<file path="src/rtl/face_fetch_ctrl.sv">
// Streams one frame of faces from object memory to the GPU pipeline through a
// 2-entry credit-managed output FIFO, with in-order addressing and abort support.
module face_fetch_ctrl #(
  parameter int unsigned FACES  = 92,
  parameter int unsigned ADDR_W = 7,
  parameter int unsigned FACE_W = 288
) (
  input  logic              clk,
  input  logic              reset,
  input  logic              start,
  input  logic              abort,
  output logic              busy,
  output logic              frame_done,
  output logic [ADDR_W-1:0] mem_addr,
  input  logic [FACE_W-1:0] mem_data,
  output logic [FACE_W-1:0] face,
  output logic [ADDR_W-1:0] face_idx,
  output logic              face_valid,
  input  logic              face_ready,
  output logic              face_last
);

  localparam logic [ADDR_W:0] LastCnt = (ADDR_W+1)'(FACES - 1);

  typedef enum logic [1:0] {StIdle, StFetch, StDrain} state_e;

  state_e              state_q, state_d;
  logic [ADDR_W:0]     issue_cnt_q, issue_cnt_d;
  logic [ADDR_W:0]     out_cnt_q, out_cnt_d;
  logic [ADDR_W-1:0]   mem_addr_q, mem_addr_d;
  logic                inflight_q, inflight_d;
  logic [ADDR_W-1:0]   infl_idx_q, infl_idx_d;
  logic                done_q, done_d;
  logic [1:0]          count_q, count_d;
  logic                wr_ptr_q, wr_ptr_d;
  logic                rd_ptr_q, rd_ptr_d;
  logic                fifo_we;
  logic [FACE_W-1:0]   fifo_data_q [2];
  logic [ADDR_W-1:0]   fifo_idx_q  [2];

  logic pop;
  logic push;
  logic credit;
  logic issue;

  assign face_valid = (count_q != 2'd0);
  assign pop        = face_valid && face_ready;
  assign push       = inflight_q;
  // Occupancy the FIFO will reach once the read in flight lands, net of this cycle's pop.
  assign credit     = ({1'b0, count_q} + {2'b0, inflight_q} - {2'b0, pop}) < 3'd2;
  assign issue      = (state_q == StFetch) && credit;

  always_comb begin
    state_d     = state_q;
    issue_cnt_d = issue_cnt_q;
    out_cnt_d   = out_cnt_q;
    mem_addr_d  = mem_addr_q;
    inflight_d  = issue;
    infl_idx_d  = mem_addr_q;
    done_d      = 1'b0;
    wr_ptr_d    = wr_ptr_q;
    rd_ptr_d    = rd_ptr_q;
    fifo_we     = 1'b0;

    case (state_q)
      StIdle: begin
        if (start) begin
          state_d     = StFetch;
          issue_cnt_d = '0;
          out_cnt_d   = '0;
          mem_addr_d  = '0;
        end
      end
      StFetch: begin
        if (issue) begin
          issue_cnt_d = issue_cnt_q + 1'b1;
          if (issue_cnt_q == LastCnt) begin
            state_d = StDrain;
          end else begin
            mem_addr_d = mem_addr_q + 1'b1;
          end
        end
      end
      StDrain: begin
      end
      default: state_d = StIdle;
    endcase

    if (push) begin
      fifo_we  = 1'b1;
      wr_ptr_d = ~wr_ptr_q;
    end
    if (pop) begin
      rd_ptr_d  = ~rd_ptr_q;
      out_cnt_d = out_cnt_q + 1'b1;
      if (face_last) begin
        state_d = StIdle;
        done_d  = 1'b1;
      end
    end
    count_d = count_q + {1'b0, push} - {1'b0, pop};

    // Abort cancels everything, including a start in the same cycle.
    if (abort) begin
      state_d     = StIdle;
      issue_cnt_d = '0;
      out_cnt_d   = '0;
      mem_addr_d  = mem_addr_q;
      inflight_d  = 1'b0;
      done_d      = 1'b0;
      count_d     = 2'd0;
      wr_ptr_d    = 1'b0;
      rd_ptr_d    = 1'b0;
      fifo_we     = 1'b0;
    end
  end

  always_ff @(posedge clk) begin
    if (reset) begin
      state_q     <= StIdle;
      issue_cnt_q <= '0;
      out_cnt_q   <= '0;
      mem_addr_q  <= '0;
      inflight_q  <= 1'b0;
      infl_idx_q  <= '0;
      done_q      <= 1'b0;
      count_q     <= 2'd0;
      wr_ptr_q    <= 1'b0;
      rd_ptr_q    <= 1'b0;
    end else begin
      state_q     <= state_d;
      issue_cnt_q <= issue_cnt_d;
      out_cnt_q   <= out_cnt_d;
      mem_addr_q  <= mem_addr_d;
      inflight_q  <= inflight_d;
      infl_idx_q  <= infl_idx_d;
      done_q      <= done_d;
      count_q     <= count_d;
      wr_ptr_q    <= wr_ptr_d;
      rd_ptr_q    <= rd_ptr_d;
    end
  end

  // Payload storage needs no reset: outputs are gated by face_valid.
  always_ff @(posedge clk) begin
    if (fifo_we) begin
      fifo_data_q[wr_ptr_q] <= mem_data;
      fifo_idx_q[wr_ptr_q]  <= infl_idx_q;
    end
  end

  assign busy       = (state_q != StIdle);
  assign frame_done = done_q;
  assign mem_addr   = mem_addr_q;
  assign face       = face_valid ? fifo_data_q[rd_ptr_q] : '0;
  assign face_idx   = face_valid ? fifo_idx_q[rd_ptr_q] : '0;
  assign face_last  = face_valid && (out_cnt_q == LastCnt);

endmodule
</file>
<file path="config.mk">
export PLATFORM = ihp-sg13g2
export DESIGN_NAME = face_fetch_ctrl
export DESIGN_NICKNAME = d
export VERILOG_FILES = /design/src/rtl/face_fetch_ctrl.sv
export SDC_FILE = /design/constraint.sdc
export NUM_CORES = 1
export LEC_CHECK = 0
export BUFFER_PORTS_ARGS = -buffer_cell sg13g2_buf_2
export CORE_MARGIN = 25
export CORE_UTILIZATION = 45
export CTS_BUF_LIST = sg13g2_buf_4 sg13g2_buf_8
export CTS_CLUSTER_SIZE = 4
export DETAILED_ROUTE_END_ITERATION = 6
export GPL_TIMING_DRIVEN = 0
export PLACE_DENSITY = 0.73
export SYNTH_ARGS = -nofsm -noshare
export SYNTH_HDL_FRONTEND = slang
export SYNTH_SLANG_ARGS = --single-unit
export TNS_END_PERCENT = 1
</file>
<file path="constraint.sdc">
create_clock -name clk -period 1.9 [get_ports clk]
set_input_delay 0.285 -clock clk [delete_from_list [all_inputs] [get_ports clk]]
set_output_delay 0.285 -clock clk [all_outputs]
set_load 0.01 [all_outputs]
</file>
==> results.ini, run 1 <==
[pwr]
p_comb_share_pct = 6.5
p_sw_mw = 5.65
clkPwrFrac_pct = 35.4
power_density_nw_per_um2 = 464
seq_power_share_pct = 58.1
internal_power_mw = 29.2
switching_share_pct = 16.2
leakage_nw = 3210
max-vdd-ir-drop_mv = 12.9
finalPower_mw = 34.9

[sta]
rsz0062_at_grt = yes
max_freq_mhz = 560
setup_viol = 0
final_max_slew_viol_count = 0
whs_ps = 58.2
maxSlewHeadroom_pct = 85.5
skew_ps = 14.1
worstMarginPinSlew_ps = 363
min_period_ps = 1790
hold_viol = 0
drv_fanout = 1
setup_tns_ps = 0
timing.final.crit_share_pct = 94.0

[synth]
synth.avg_cell_area_um2 = 21.3
syn_area_um2 = 52900
ys.flop_type = dfrbpq_1
ys_types = 33
yosysWarnings = 1
syn_inst = 2486
ys_seq_area_share_pct = 58.2
synth.top_cell.area_share_pct = 58.2
synth_area_leader_cell = dfrbpq_1
ys_ff_latch = 629
synth_area_leaders = dfrbpq_1 (58%), mux2_1 (20%), a21oi_1 (5.4%), nand2b_1 (5.2%), nand2_1 (4.2%)

[detailed_routing]
drt_pass1_iterations = 5
drtIter0Drc = 1322
drc = 0
vias = 23200
drt_wl_total_mm = 134
avgViaCountPerCell = 5.32
routedWlPerCell_um = 30.7
postRouteAntennaNets = 0

[die]
start_util_pct = 45.4
die-area_um2 = 154000
taps = 0
die_h_um = 393
io_pins = 599
design.core.area_um2 = 116000
die_w_um = 393
num_rows = 90

[setup_path]
r2r-start = inflight_q
worstPathRequired_ps = 1620
crit_slowest_cell = dfrbpq_1
crit_buf_inv = 7
endpoint_kind = output pin
cp_common_cell = buf_8
reg2regPathDepth = 9
r2r-end = fifo_data_q[0][269]
worstPathArrival_ps = 1500
cp_top_family = buffers and inverters
worstPathMaxFanout = 8
cp_slowest_stage_delay_ps = 170
worstPathCellList = buf_4 -> buf_8 -> buf_4 -> buf_8 -> buf_2 -> buf_8 -> nand2_1 -> a21oi_2 -> buf_2
rrSetupSlack_ps = 270
start_kind = flop
path_class = flop to output pin

[outcome]
violations = max-fanout violations
outcome = finished with violations

[layout]
layout.nets = 4652
fin_cells = 4361
layout-drive-gt1-share_pct = 26.0
seq_area_um2 = 30800
fin_util_pct = 64.6
multiInputGateArea_um2 = 20200
area_growth_syn_to_layout_pct = 42.2
n_fill_cell = 5423
diodes = 0

[worst_hold_path]
min_delay_path_depth = 2
whs_endpoint = fifo_data_q[1][96]
worst_hold_startpoint = mem_data[96]
hp-class = input port to flop

[place]
io_buffer_count = 595
place_congestion = 0.588
dp_cells = 3873
dp_hpwl_mm = 102

[global_routing]
grt_first_pass_wirelength_mm = 195
grt_max_degree = 17
first_global_vias = 24800
antenna_found_initial = 0
grt.overflow.total = 0
grt_use_total_pct = 11.0

[job]
max-cap-violations = 0

[cts]
cts_made_buffers = 207
clock_path_buffers = 4
cts_tree = built
clkTransAtPathRegs_ps = 20
clk_latency_ps = 450
root_buffer = buf_8
htree_levels = 5
cts_num_sinks = 629

[flip-flops by register name (all words and copies together), names as in the netlist, named ones only]
register and count:
mem_addr 7, inflight_q 1, issue_cnt_q 8, frame_done 1, infl_idx_q 7, wr_ptr_q 1, count_q 2, fifo_data_q 576
state_q 2, fifo_idx_q 14, rd_ptr_q 1, out_cnt_q 8
[final cells by class]
cell class	count	area share, %
Sequential cell	629	41.0
Multi-Input combinational cell	1637	26.8
Timing Repair Buffer	1037	16.2
Clock buffer	209	6.55
Tie cell	629	6.07
Buffer	202	3.31
Inverter	16	0.116
Clock inverter	2	0.0169
[cell usage after synthesis, types with 2 or more instances]
master and n:
a21oi_1 313, a221oi_1 7, and2_1 6, and3_1 2, and4_1 4, buf_1 83, buf_2 67, buf_4 33
buf_8 19, dfrbpq_1 629, inv_1 16, mux2_1 591, nand2_1 307, nand2b_1 304, nand3_1 11, nand3b_1 10
nand4_1 6, nor2_1 22, nor2_2 4, nor2b_1 2, nor3_1 11, o21ai_1 20, or2_1 3, or4_1 2
xnor2_1 2, xor2_1 5
[power by group through the flow]
stage / registers, mW / logic, mW / clock network, mW
floorplan: 20.2 / 1.32 / 0
global placement: 20.3 / 1.69 / 0
detailed placement: 20.4 / 1.75 / 0
CTS: 20.3 / 2.16 / 12.4
global route: 20.4 / 2.49 / 13.0
finish: 20.3 / 2.28 / 12.3
[metrics by stage]
| step | setup WS, ps | instance area [um^2] |
|---|---|---|
| 2_1_floorplan | 773 | 57500 |
| 3_3_place_gp | 233 | 62900 |
| 3_5_place_dp | -287 | 64000 |
| 4_1_cts | -52.7 | 74200 |
| 5_1_grt | -65.2 | 75200 |
| 6_report | 114 | 75200 |
[logic make-up (layout without fill, tap and decap cells)]
| logic type | after synthesis | in the layout | share of synthesized area, % |
|---|---|---|---|
| muxes | 591 | 591 | 20.3 |
| AOI/OAI and AO/OA | 342 | 342 | 5.95 |
| buffers and inverters | 219 | 1466 | 4.29 |
| other | 1 | 629 | 0.0137 |
| xor gates and xnor gates | 7 | 7 | 0.192 |
| and+or+nand+nor | 697 | 697 | 11.0 |
| DFF | 629 | 629 | 58.2 |
[worst max-delay path by stage]
stage                             end  slack (ps)  cells past startpoint
after floorplan           mem_addr[3]         770                      8
after global placement      face[267]         230                      7
after detailed placement    face[160]        -290                     10
after CTS                   face[219]         -50                      9
after global routing        face_last         -70                      5
final                       face[216]         110                      9
[cells in the final DEF (no fill, tap or decap), drive strengths merged]
| cell type | synthesis | final |
|---|---|---|
| a21o | 1 | 1 |
| a21oi | 313 | 313 |
| a221oi | 7 | 7 |
| a22oi | 1 | 1 |
| and2 | 6 | 6 |
| and3 | 2 | 2 |
| and4 | 4 | 4 |
| buf | 203 | 1171 |
| dfrbpq | 629 | 629 |
| dlygate4sd3 | 0 | 277 |
| inv | 16 | 18 |
| mux2 | 591 | 591 |
| nand2 | 307 | 307 |
| nand2b | 304 | 304 |
| nand3 | 11 | 11 |
| nand3b | 10 | 10 |
| nand4 | 6 | 6 |
| nor2 | 26 | 26 |
| nor2b | 3 | 3 |
| nor3 | 11 | 11 |
| nor4 | 1 | 1 |
| o21ai | 20 | 20 |
| or2 | 3 | 3 |
| or3 | 1 | 1 |
| or4 | 2 | 2 |
| tiehi | 1 | 629 |
| xnor2 | 2 | 2 |
| xor2 | 5 | 5 |
[metal layers]
metal,vias up,track usage [%],routed length (um)
Metal1,12100,-,-
Metal5,-,0,0
Metal3,430,17.1,57000
Metal4,0,0.223,2710
Metal2,10600,27.8,74400
[repair_timing]
item,4_1_cts,5_1_grt
setup buffers,1,0
endpoints found under the setup margin,296,325
hold buffers,257,20
endpoints found under the hold margin,452,38
resized for setup,221,145
Note: power is estimated with default switching activity, not from simulation.
==> inputs of run 2 (changes only) <==
ABC_AREA = 1   (was unset)
==> results.ini, run 2 <==
[detailed_routing]
wl_metal2_mm = 78.3  ; was 74.4 mm
drc = 0  ; unchanged
top_layer = Metal5  ; was Metal4
postRouteAntennaNets = 0  ; unchanged
routedWlPerCell_um = 28.2  ; was 30.7 um
avgViaCountPerCell = 5.43  ; was 5.32
vias = 28600  ; was 23200
metal3_wirelength_mm = 63.8  ; was 57.0 mm
wl_metal4_mm = 6.64  ; was 2.71 mm
drtIter0Drc = 2101  ; was 1322
drt_pass1_iterations = 5  ; unchanged
drt_wl_total_mm = 149  ; was 134 mm

[global_routing]
antenna_found_initial = 0  ; unchanged
grt_use_total_pct = 12.0  ; was 11.0%
grt_max_degree = 17  ; unchanged
first_global_vias = 28300  ; was 24800
grt_first_pass_wirelength_mm = 214  ; was 195 mm
grt.overflow.total = 0  ; unchanged

[cts]
cts_num_sinks = 629  ; unchanged
cts_made_buffers = 207  ; unchanged
clkTransAtPathRegs_ps = 20  ; about the same
clock_path_buffers = 4  ; unchanged
cts_tree = built  ; unchanged
htree_levels = 5  ; unchanged
root_buffer = buf_8  ; unchanged
clk_latency_ps = 430  ; was 450 ps

[pwr]
max-vdd-ir-drop_mv = 42.3  ; was 12.9 mV
leakage_nw = 3160  ; was 3210 nW
power_density_nw_per_um2 = 465  ; was 464 nW/um^2
finalPower_mw = 34.3  ; was 34.9 mW

[place]
dp_hpwl_mm = 115  ; was 102 mm
io_buffer_count = 597  ; was 595
place_congestion = 0.598  ; was 0.588

[synth]
synth_area_leaders = dfrbpq_1 (58%), o21ai_1 (15%), nand2_1 (8.7%), inv_1 (6.5%), a21oi_1 (5.5%)  ; was dfrbpq_1 (58%), mux2_1 (20%), a21oi_1 (5.4%), nand2b_1 (5.2%), nand2_1 (4.2%)
ys_seq_area_share_pct = 58.2  ; about the same
synth_common_cells = o21ai_1 (897), nand2_1 (631), dfrbpq_1 (629), inv_1 (628), a21oi_1 (319)  ; was dfrbpq_1 (629), mux2_1 (591), a21oi_1 (313), nand2_1 (307), nand2b_1 (304)
ys.flop_type = dfrbpq_1  ; unchanged
synth_area_leader_cell = dfrbpq_1  ; unchanged
synth.avg_cell_area_um2 = 15.4  ; was 21.3 um^2
ys_types = 26  ; was 33
syn_inst = 3437  ; was 2486
ys_ff_latch = 629  ; unchanged
synth.top_cell.area_share_pct = 58.2  ; about the same
yosysWarnings = 1  ; unchanged
syn_area_um2 = 52900  ; about the same
synth.most_common_cell = o21ai_1  ; was dfrbpq_1

[setup_path]
path_class = flop to output pin  ; unchanged
r2r-start = inflight_q  ; unchanged
worstPathRequired_ps = 1620  ; about the same
worstPathMaxFanout = 8  ; unchanged
endpoint_kind = output pin  ; unchanged
r2r-end = fifo_data_q[0][146]  ; was fifo_data_q[0][269]
rrSetupSlack_ps = 110  ; was 270 ps
reg2regPathDepth = 13  ; was 9
worstPathArrival_ps = 1530  ; was 1500 ps
start_kind = flop  ; unchanged

[outcome]
outcome = finished with violations  ; unchanged
violations = max-fanout violations  ; unchanged

[sta]
drv_fanout = 1  ; unchanged
timing.final.crit_share_pct = 95.5  ; was 94.0%
rsz0062_at_grt = yes  ; unchanged
hold_viol = 0  ; unchanged
maxSlewHeadroom_pct = 87.5  ; was 85.5%
worstMarginPinSlew_ps = 315  ; was 363 ps
setup_viol = 0  ; unchanged
skew_ps = 7.70  ; was 14.1 ps
final_max_slew_viol_count = 0  ; unchanged
min_period_ps = 1810  ; was 1790 ps
max_freq_mhz = 551  ; was 560 MHz

[worst_hold_path]
worst_hold_startpoint = mem_data[93]  ; was mem_data[96]
hp-class = input port to flop  ; unchanged
whs_endpoint = fifo_data_q[1][93]  ; was fifo_data_q[1][96]
min_delay_path_depth = 3  ; was 2

[layout]
largest_register_ffs = 576  ; unchanged
fin_util_pct = 63.4  ; was 64.6%
layout.nets = 5558  ; was 4652
final_cell_mix = o21ai_1 (897), buf_2 (747), nand2_1 (631)  ; was buf_2 (693), tiehi (629), dfrbpq_1 (628)
reg_top3 = fifo_data_q: 576 flops, fifo_idx_q: 14 flops  ; unchanged
layout-drive-gt1-share_pct = 22.0  ; was 26.0%
layout_commonest_cell = o21ai_1  ; was buf_2
area_growth_syn_to_layout_pct = 39.5  ; was 42.2%
largest-register = fifo_data_q  ; unchanged
diodes = 0  ; unchanged

[die]
die_w_um = 393  ; about the same
io_pins = 599  ; unchanged
taps = 0  ; unchanged
die-area_um2 = 154000  ; about the same
num_rows = 90  ; unchanged
start_util_pct = 45.4  ; about the same
design.core.area_um2 = 116000  ; unchanged
die_h_um = 393  ; about the same

[job]
max-cap-violations = 0  ; unchanged

## run 2: layer usage
metal | global-route usage [%] | up-vias
Metal1 | - | 14500
Metal2 | 30.2 | 13200
Metal3 | 18.7 | 885
Metal4 | 0.212 | 4
Metal5 | 0 | -
## run 2: worst max-delay path by stage
stage / from / end / slack, ps / cells past startpoint
final: flop / face[205] / 90 / 7
after detailed placement: abort / fifo_data_q[0][206] / -240 / 12
after floorplan: count_q[1] / face[284] / 770 / 7
after global placement: flop / face[285] / 70 / 7
after CTS: count_q[0] / face[126] / -20 / 10
after global routing: flop / face[205] / -50 / 7
## run 2: layout make-up
cell class | count | area [um^2]
clock inverters | 2 | 12.7
multi-input cells | 1933 | 16800
tie cells | 629 | 4570
repair buffers | 991 | 10600
fillers | 5964 | 42600
inverters | 630 | 3440
flip-flops and latches | 629 | 30800
plain buffers | 244 | 2630
clock buffers | 209 | 4930
## run 2: metrics by stage
stage / hold WS (ps) / instances / TNS, ps / setup WS, ps / cell area, um^2
2_1_floorplan: 263 / 4065 / 0 / 770 / 57500
3_3_place_gp: 268 / 4662 / 0 / 70.9 / 62900
3_5_place_dp: 274 / 4888 / -29940 / -245 / 64500
4_1_cts: 0.0164 / 5198 / -50.8 / -16.0 / 72000
5_1_grt: -1.38 / 5267 / -1020 / -54.4 / 73800
6_report: 48.9 / 5267 / 0 / 85.1 / 73800
## run 2: power by group
part           total [mW]  switching [mW]  internal, mW
combinational        1.92            1.08         0.839
clock                12.4            4.30          8.05
sequential           20.0           0.397          19.6
total                34.3            5.78          28.5
## run 2: cells by family (layout without fill, tap and decap cells)
| logic type | count (synthesis) | in the layout | share of synthesized area, % |
|---|---|---|---|
| AOI/OAI and AO/OA | 1217 | 1217 | 20.9 |
| buffers and inverters | 874 | 2076 | 10.8 |
| DFF | 629 | 629 | 58.2 |
| other | 1 | 629 | 0.0137 |
| and+or+nand+nor | 716 | 716 | 10.1 |
## run 2: what timing repair did
action,in CTS,in global routing
endpoints found under the hold margin,150,89
setup buffers,0,1
pin swaps,0,1
endpoints found under the setup margin,422,408
hold buffers,99,68
gates resized for setup,197,126
## run 2: critical path, stage by stage, from the launching register on
cell      delay, ps
dfrbpq_1        170
inv_2            60
buf_2           190
buf_1           150
buf_2           160
o21ai_1          90
a21oi_1         140
buf_2           130
==> inputs of run 3 (changes only) <==
CORE_UTILIZATION = 33   (was 45)
PLACE_DENSITY = 0.58   (was 0.73)
==> results.ini, run 3 (synthesis gave the netlist of run 2 again) <==
[outcome]
outcome = finished with violations  ; unchanged
violations = max-fanout violations  ; unchanged

[sta]
min_period_ps = 1740  ; was 1810 ps
max_freq_mhz = 574  ; was 551 MHz
timing.final.crit_share_pct = 91.7  ; was 95.5%
rsz0062_at_grt = yes  ; unchanged
finalWorstSetupSlack_ps = 158  ; was 85.1 ps
setup_tns_ps = 0  ; unchanged
whs_ps = 79.5  ; was 48.9 ps
final_max_slew_viol_count = 0  ; unchanged
hold_viol = 0  ; unchanged
setup_viol = 0  ; unchanged
worstMarginPinSlew_ps = 334  ; was 315 ps
maxSlewHeadroom_pct = 86.7  ; was 87.5%
drv_fanout = 1  ; unchanged
skew_ps = 21.2  ; was 7.70 ps

[setup_path]
cp_top_family = buffers and inverters  ; unchanged
worstPathMaxFanout = 8  ; unchanged
worstPathCellList = inv_4 -> buf_4 -> buf_1 -> buf_4 -> o21ai_1 -> a21oi_1 -> buf_2  ; was inv_2 -> buf_2 -> buf_1 -> buf_2 -> o21ai_1 -> a21oi_1 -> buf_2
crit_buf_inv = 5  ; unchanged
r2r-start = inflight_q  ; unchanged
worstPathRequired_ps = 1620  ; about the same
worstPathArrival_ps = 1460  ; was 1530 ps
path_class = flop to output pin  ; unchanged
start_kind = flop  ; unchanged
cp_common_cell = buf_4  ; was buf_2
endpoint_kind = output pin  ; unchanged
crit_slowest_cell = dfrbpq_2  ; was buf_2
cp_slowest_stage_delay_ps = 190  ; about the same

[detailed_routing]
drt_pass1_iterations = 5  ; unchanged
drc = 0  ; unchanged
routedWlPerCell_um = 28.9  ; was 28.2 um
drt_wl_total_mm = 156  ; was 149 mm
postRouteAntennaNets = 0  ; unchanged
vias = 28300  ; was 28600
drtIter0Drc = 1601  ; was 2101
avgViaCountPerCell = 5.26  ; was 5.43

[worst_hold_path]
worst_hold_startpoint = mem_data[117]  ; was mem_data[93]
hp-class = input port to flop  ; unchanged

[layout]
largest_register_ffs = 576  ; unchanged
largest-register = fifo_data_q  ; unchanged
n_fill_cell = 9487  ; was 5964
area_growth_syn_to_layout_pct = 43.6  ; was 39.5%
final_cell_mix = o21ai_1 (897), buf_2 (753), nand2_1 (631)  ; was o21ai_1 (897), buf_2 (747), nand2_1 (631)
final_cell_area_um2 = 76000  ; was 73800 um^2
layout.nets = 5666  ; was 5558
layout_commonest_cell = o21ai_1  ; unchanged
reg_top3 = fifo_data_q: 576 flops, fifo_idx_q: 14 flops  ; unchanged
diodes = 0  ; unchanged
fin_cells = 5375  ; was 5267
layout-drive-gt1-share_pct = 22.5  ; was 22.0%

[die]
io_pins = 599  ; unchanged
die_h_um = 450  ; was 393 um
die-area_um2 = 203000  ; was 154000 um^2
num_rows = 105  ; was 90
die_w_um = 450  ; was 393 um
design.core.area_um2 = 159000  ; was 116000 um^2
start_util_pct = 33.3  ; was 45.4%
taps = 0  ; unchanged

[pwr]
seq_power_share_pct = 57.9  ; was 58.4%
leakage_nw = 5640  ; was 3160 nW
p_sw_mw = 5.90  ; was 5.78 mW
power_density_nw_per_um2 = 455  ; was 465 nW/um^2
max-vdd-ir-drop_mv = 14.0  ; was 42.3 mV
clkPwrFrac_pct = 36.1  ; was 36.0%
p_comb_share_pct = 5.9  ; was 5.6%
internal_power_mw = 28.6  ; was 28.5 mW
switching_share_pct = 17.1  ; was 16.9%

[place]
place_congestion = 0.587  ; was 0.598
placed_cell_area_um2 = 64500  ; unchanged
dp_slack_ps = -453  ; was -245 ps
io_buffer_count = 597  ; unchanged
dp_cells = 4888  ; unchanged
dp_hpwl_mm = 122  ; was 115 mm

[global_routing]
antenna_found_initial = 0  ; unchanged
grt.overflow.total = 0  ; unchanged
first_global_vias = 29200  ; was 28300
grt_first_pass_wirelength_mm = 224  ; was 214 mm
grt_use_total_pct = 9.65  ; was 12.0%
grt_max_degree = 17  ; unchanged

[cts]
cts_tree = built  ; unchanged
cts_made_buffers = 207  ; unchanged
clock_path_buffers = 4  ; unchanged
htree_levels = 5  ; unchanged
cts_num_sinks = 629  ; unchanged
clkTransAtPathRegs_ps = 30  ; was 20 ps
clk_latency_ps = 450  ; was 430 ps
root_buffer = buf_8  ; unchanged

[job]
max-cap-violations = 0  ; unchanged

-- run 3: changes by cell type in the layout (fill, tap and decap cells not counted), moves of 2 or more --
cell / delta
buf_16: +2
buf_1: -23
a21oi_2: +24
a21oi_1: -24
dlygate4sd3_1: +107
buf_4: +7
buf_2: +6
buf_8: +9
-- run 3: per-stage QoR --
stage / total power [mW] / utilization, %
global placement: 21.6 / 39.6
global route: 35.6 / 47.9
finish: 34.5 / 47.9
detailed placement: 21.7 / 40.7
floorplan: 21.1 / -
CTS: 34.5 / 47.3
-- run 3: worst register-to-register path: stages, from the launching register on --
cell and delay (ps):
dfrbpq_1 160, buf_2 90, inv_1 60, nor2_1 50
nand2_1 40, buf_2 90, buf_8 80, buf_2 190
buf_4 170, buf_2 200, buf_2 150, buf_1 190
nand2_1 100, o21ai_1 50
-- run 3: final timing paths --
path / slack (ps) / cells after the start / end
worst max register to register: 180 / 13 / fifo_data_q[1][220]
worst min-delay path: 80 / 3 / fifo_data_q[0][117]
worst min register to register: 280 / 2 / fifo_data_q[0][127]
worst max-delay path: 160 / 7 / face[53]
-- run 3: area by class of cell --
class / count / area, um^2 / share of cell area (%)
plain buffers: 244 / 2780 / 3.66
clock buffers: 209 / 4930 / 6.49
clock inverters: 2 / 12.7 / 0.0167
inverters: 630 / 3440 / 4.53
multi-input cells: 1933 / 16900 / 22.3
flip-flops and latches: 629 / 30800 / 40.6
tie cells: 629 / 4570 / 6.01
repair buffers: 1099 / 12500 / 16.5
-- run 3: per-layer routing --
| layer | wire length, um | vias to the layer above | global-route usage, % |
|---|---|---|---|
| Metal5 | 0 | - | 0 |
| Metal4 | 3680 | 0 | 0.0842 |
| Metal3 | 67900 | 482 | 15.5 |
| Metal2 | 84000 | 13100 | 23.8 |
| Metal1 | - | 14700 | - |
-- run 3: power groups by stage --
stage               logic [mW]  registers [mW]  clock network (mW)
finish                    2.05            20.0                12.5
global route              2.33            20.1                13.2
CTS                       1.98            20.0                12.6
detailed placement        1.58            20.1                   0
global placement          1.52            20.1                   0
floorplan                 1.08            20.0                   0
-- run 3: timing repair --
action | 4_1_cts | 5_1_grt
pin swaps | 1 | 3
hold buffers | 256 | 18
resized for setup | 285 | 113
endpoints found under the setup margin | 509 | 333
cloned | 0 | 0
setup buffers | 0 | 2
endpoints found under the hold margin | 478 | 32
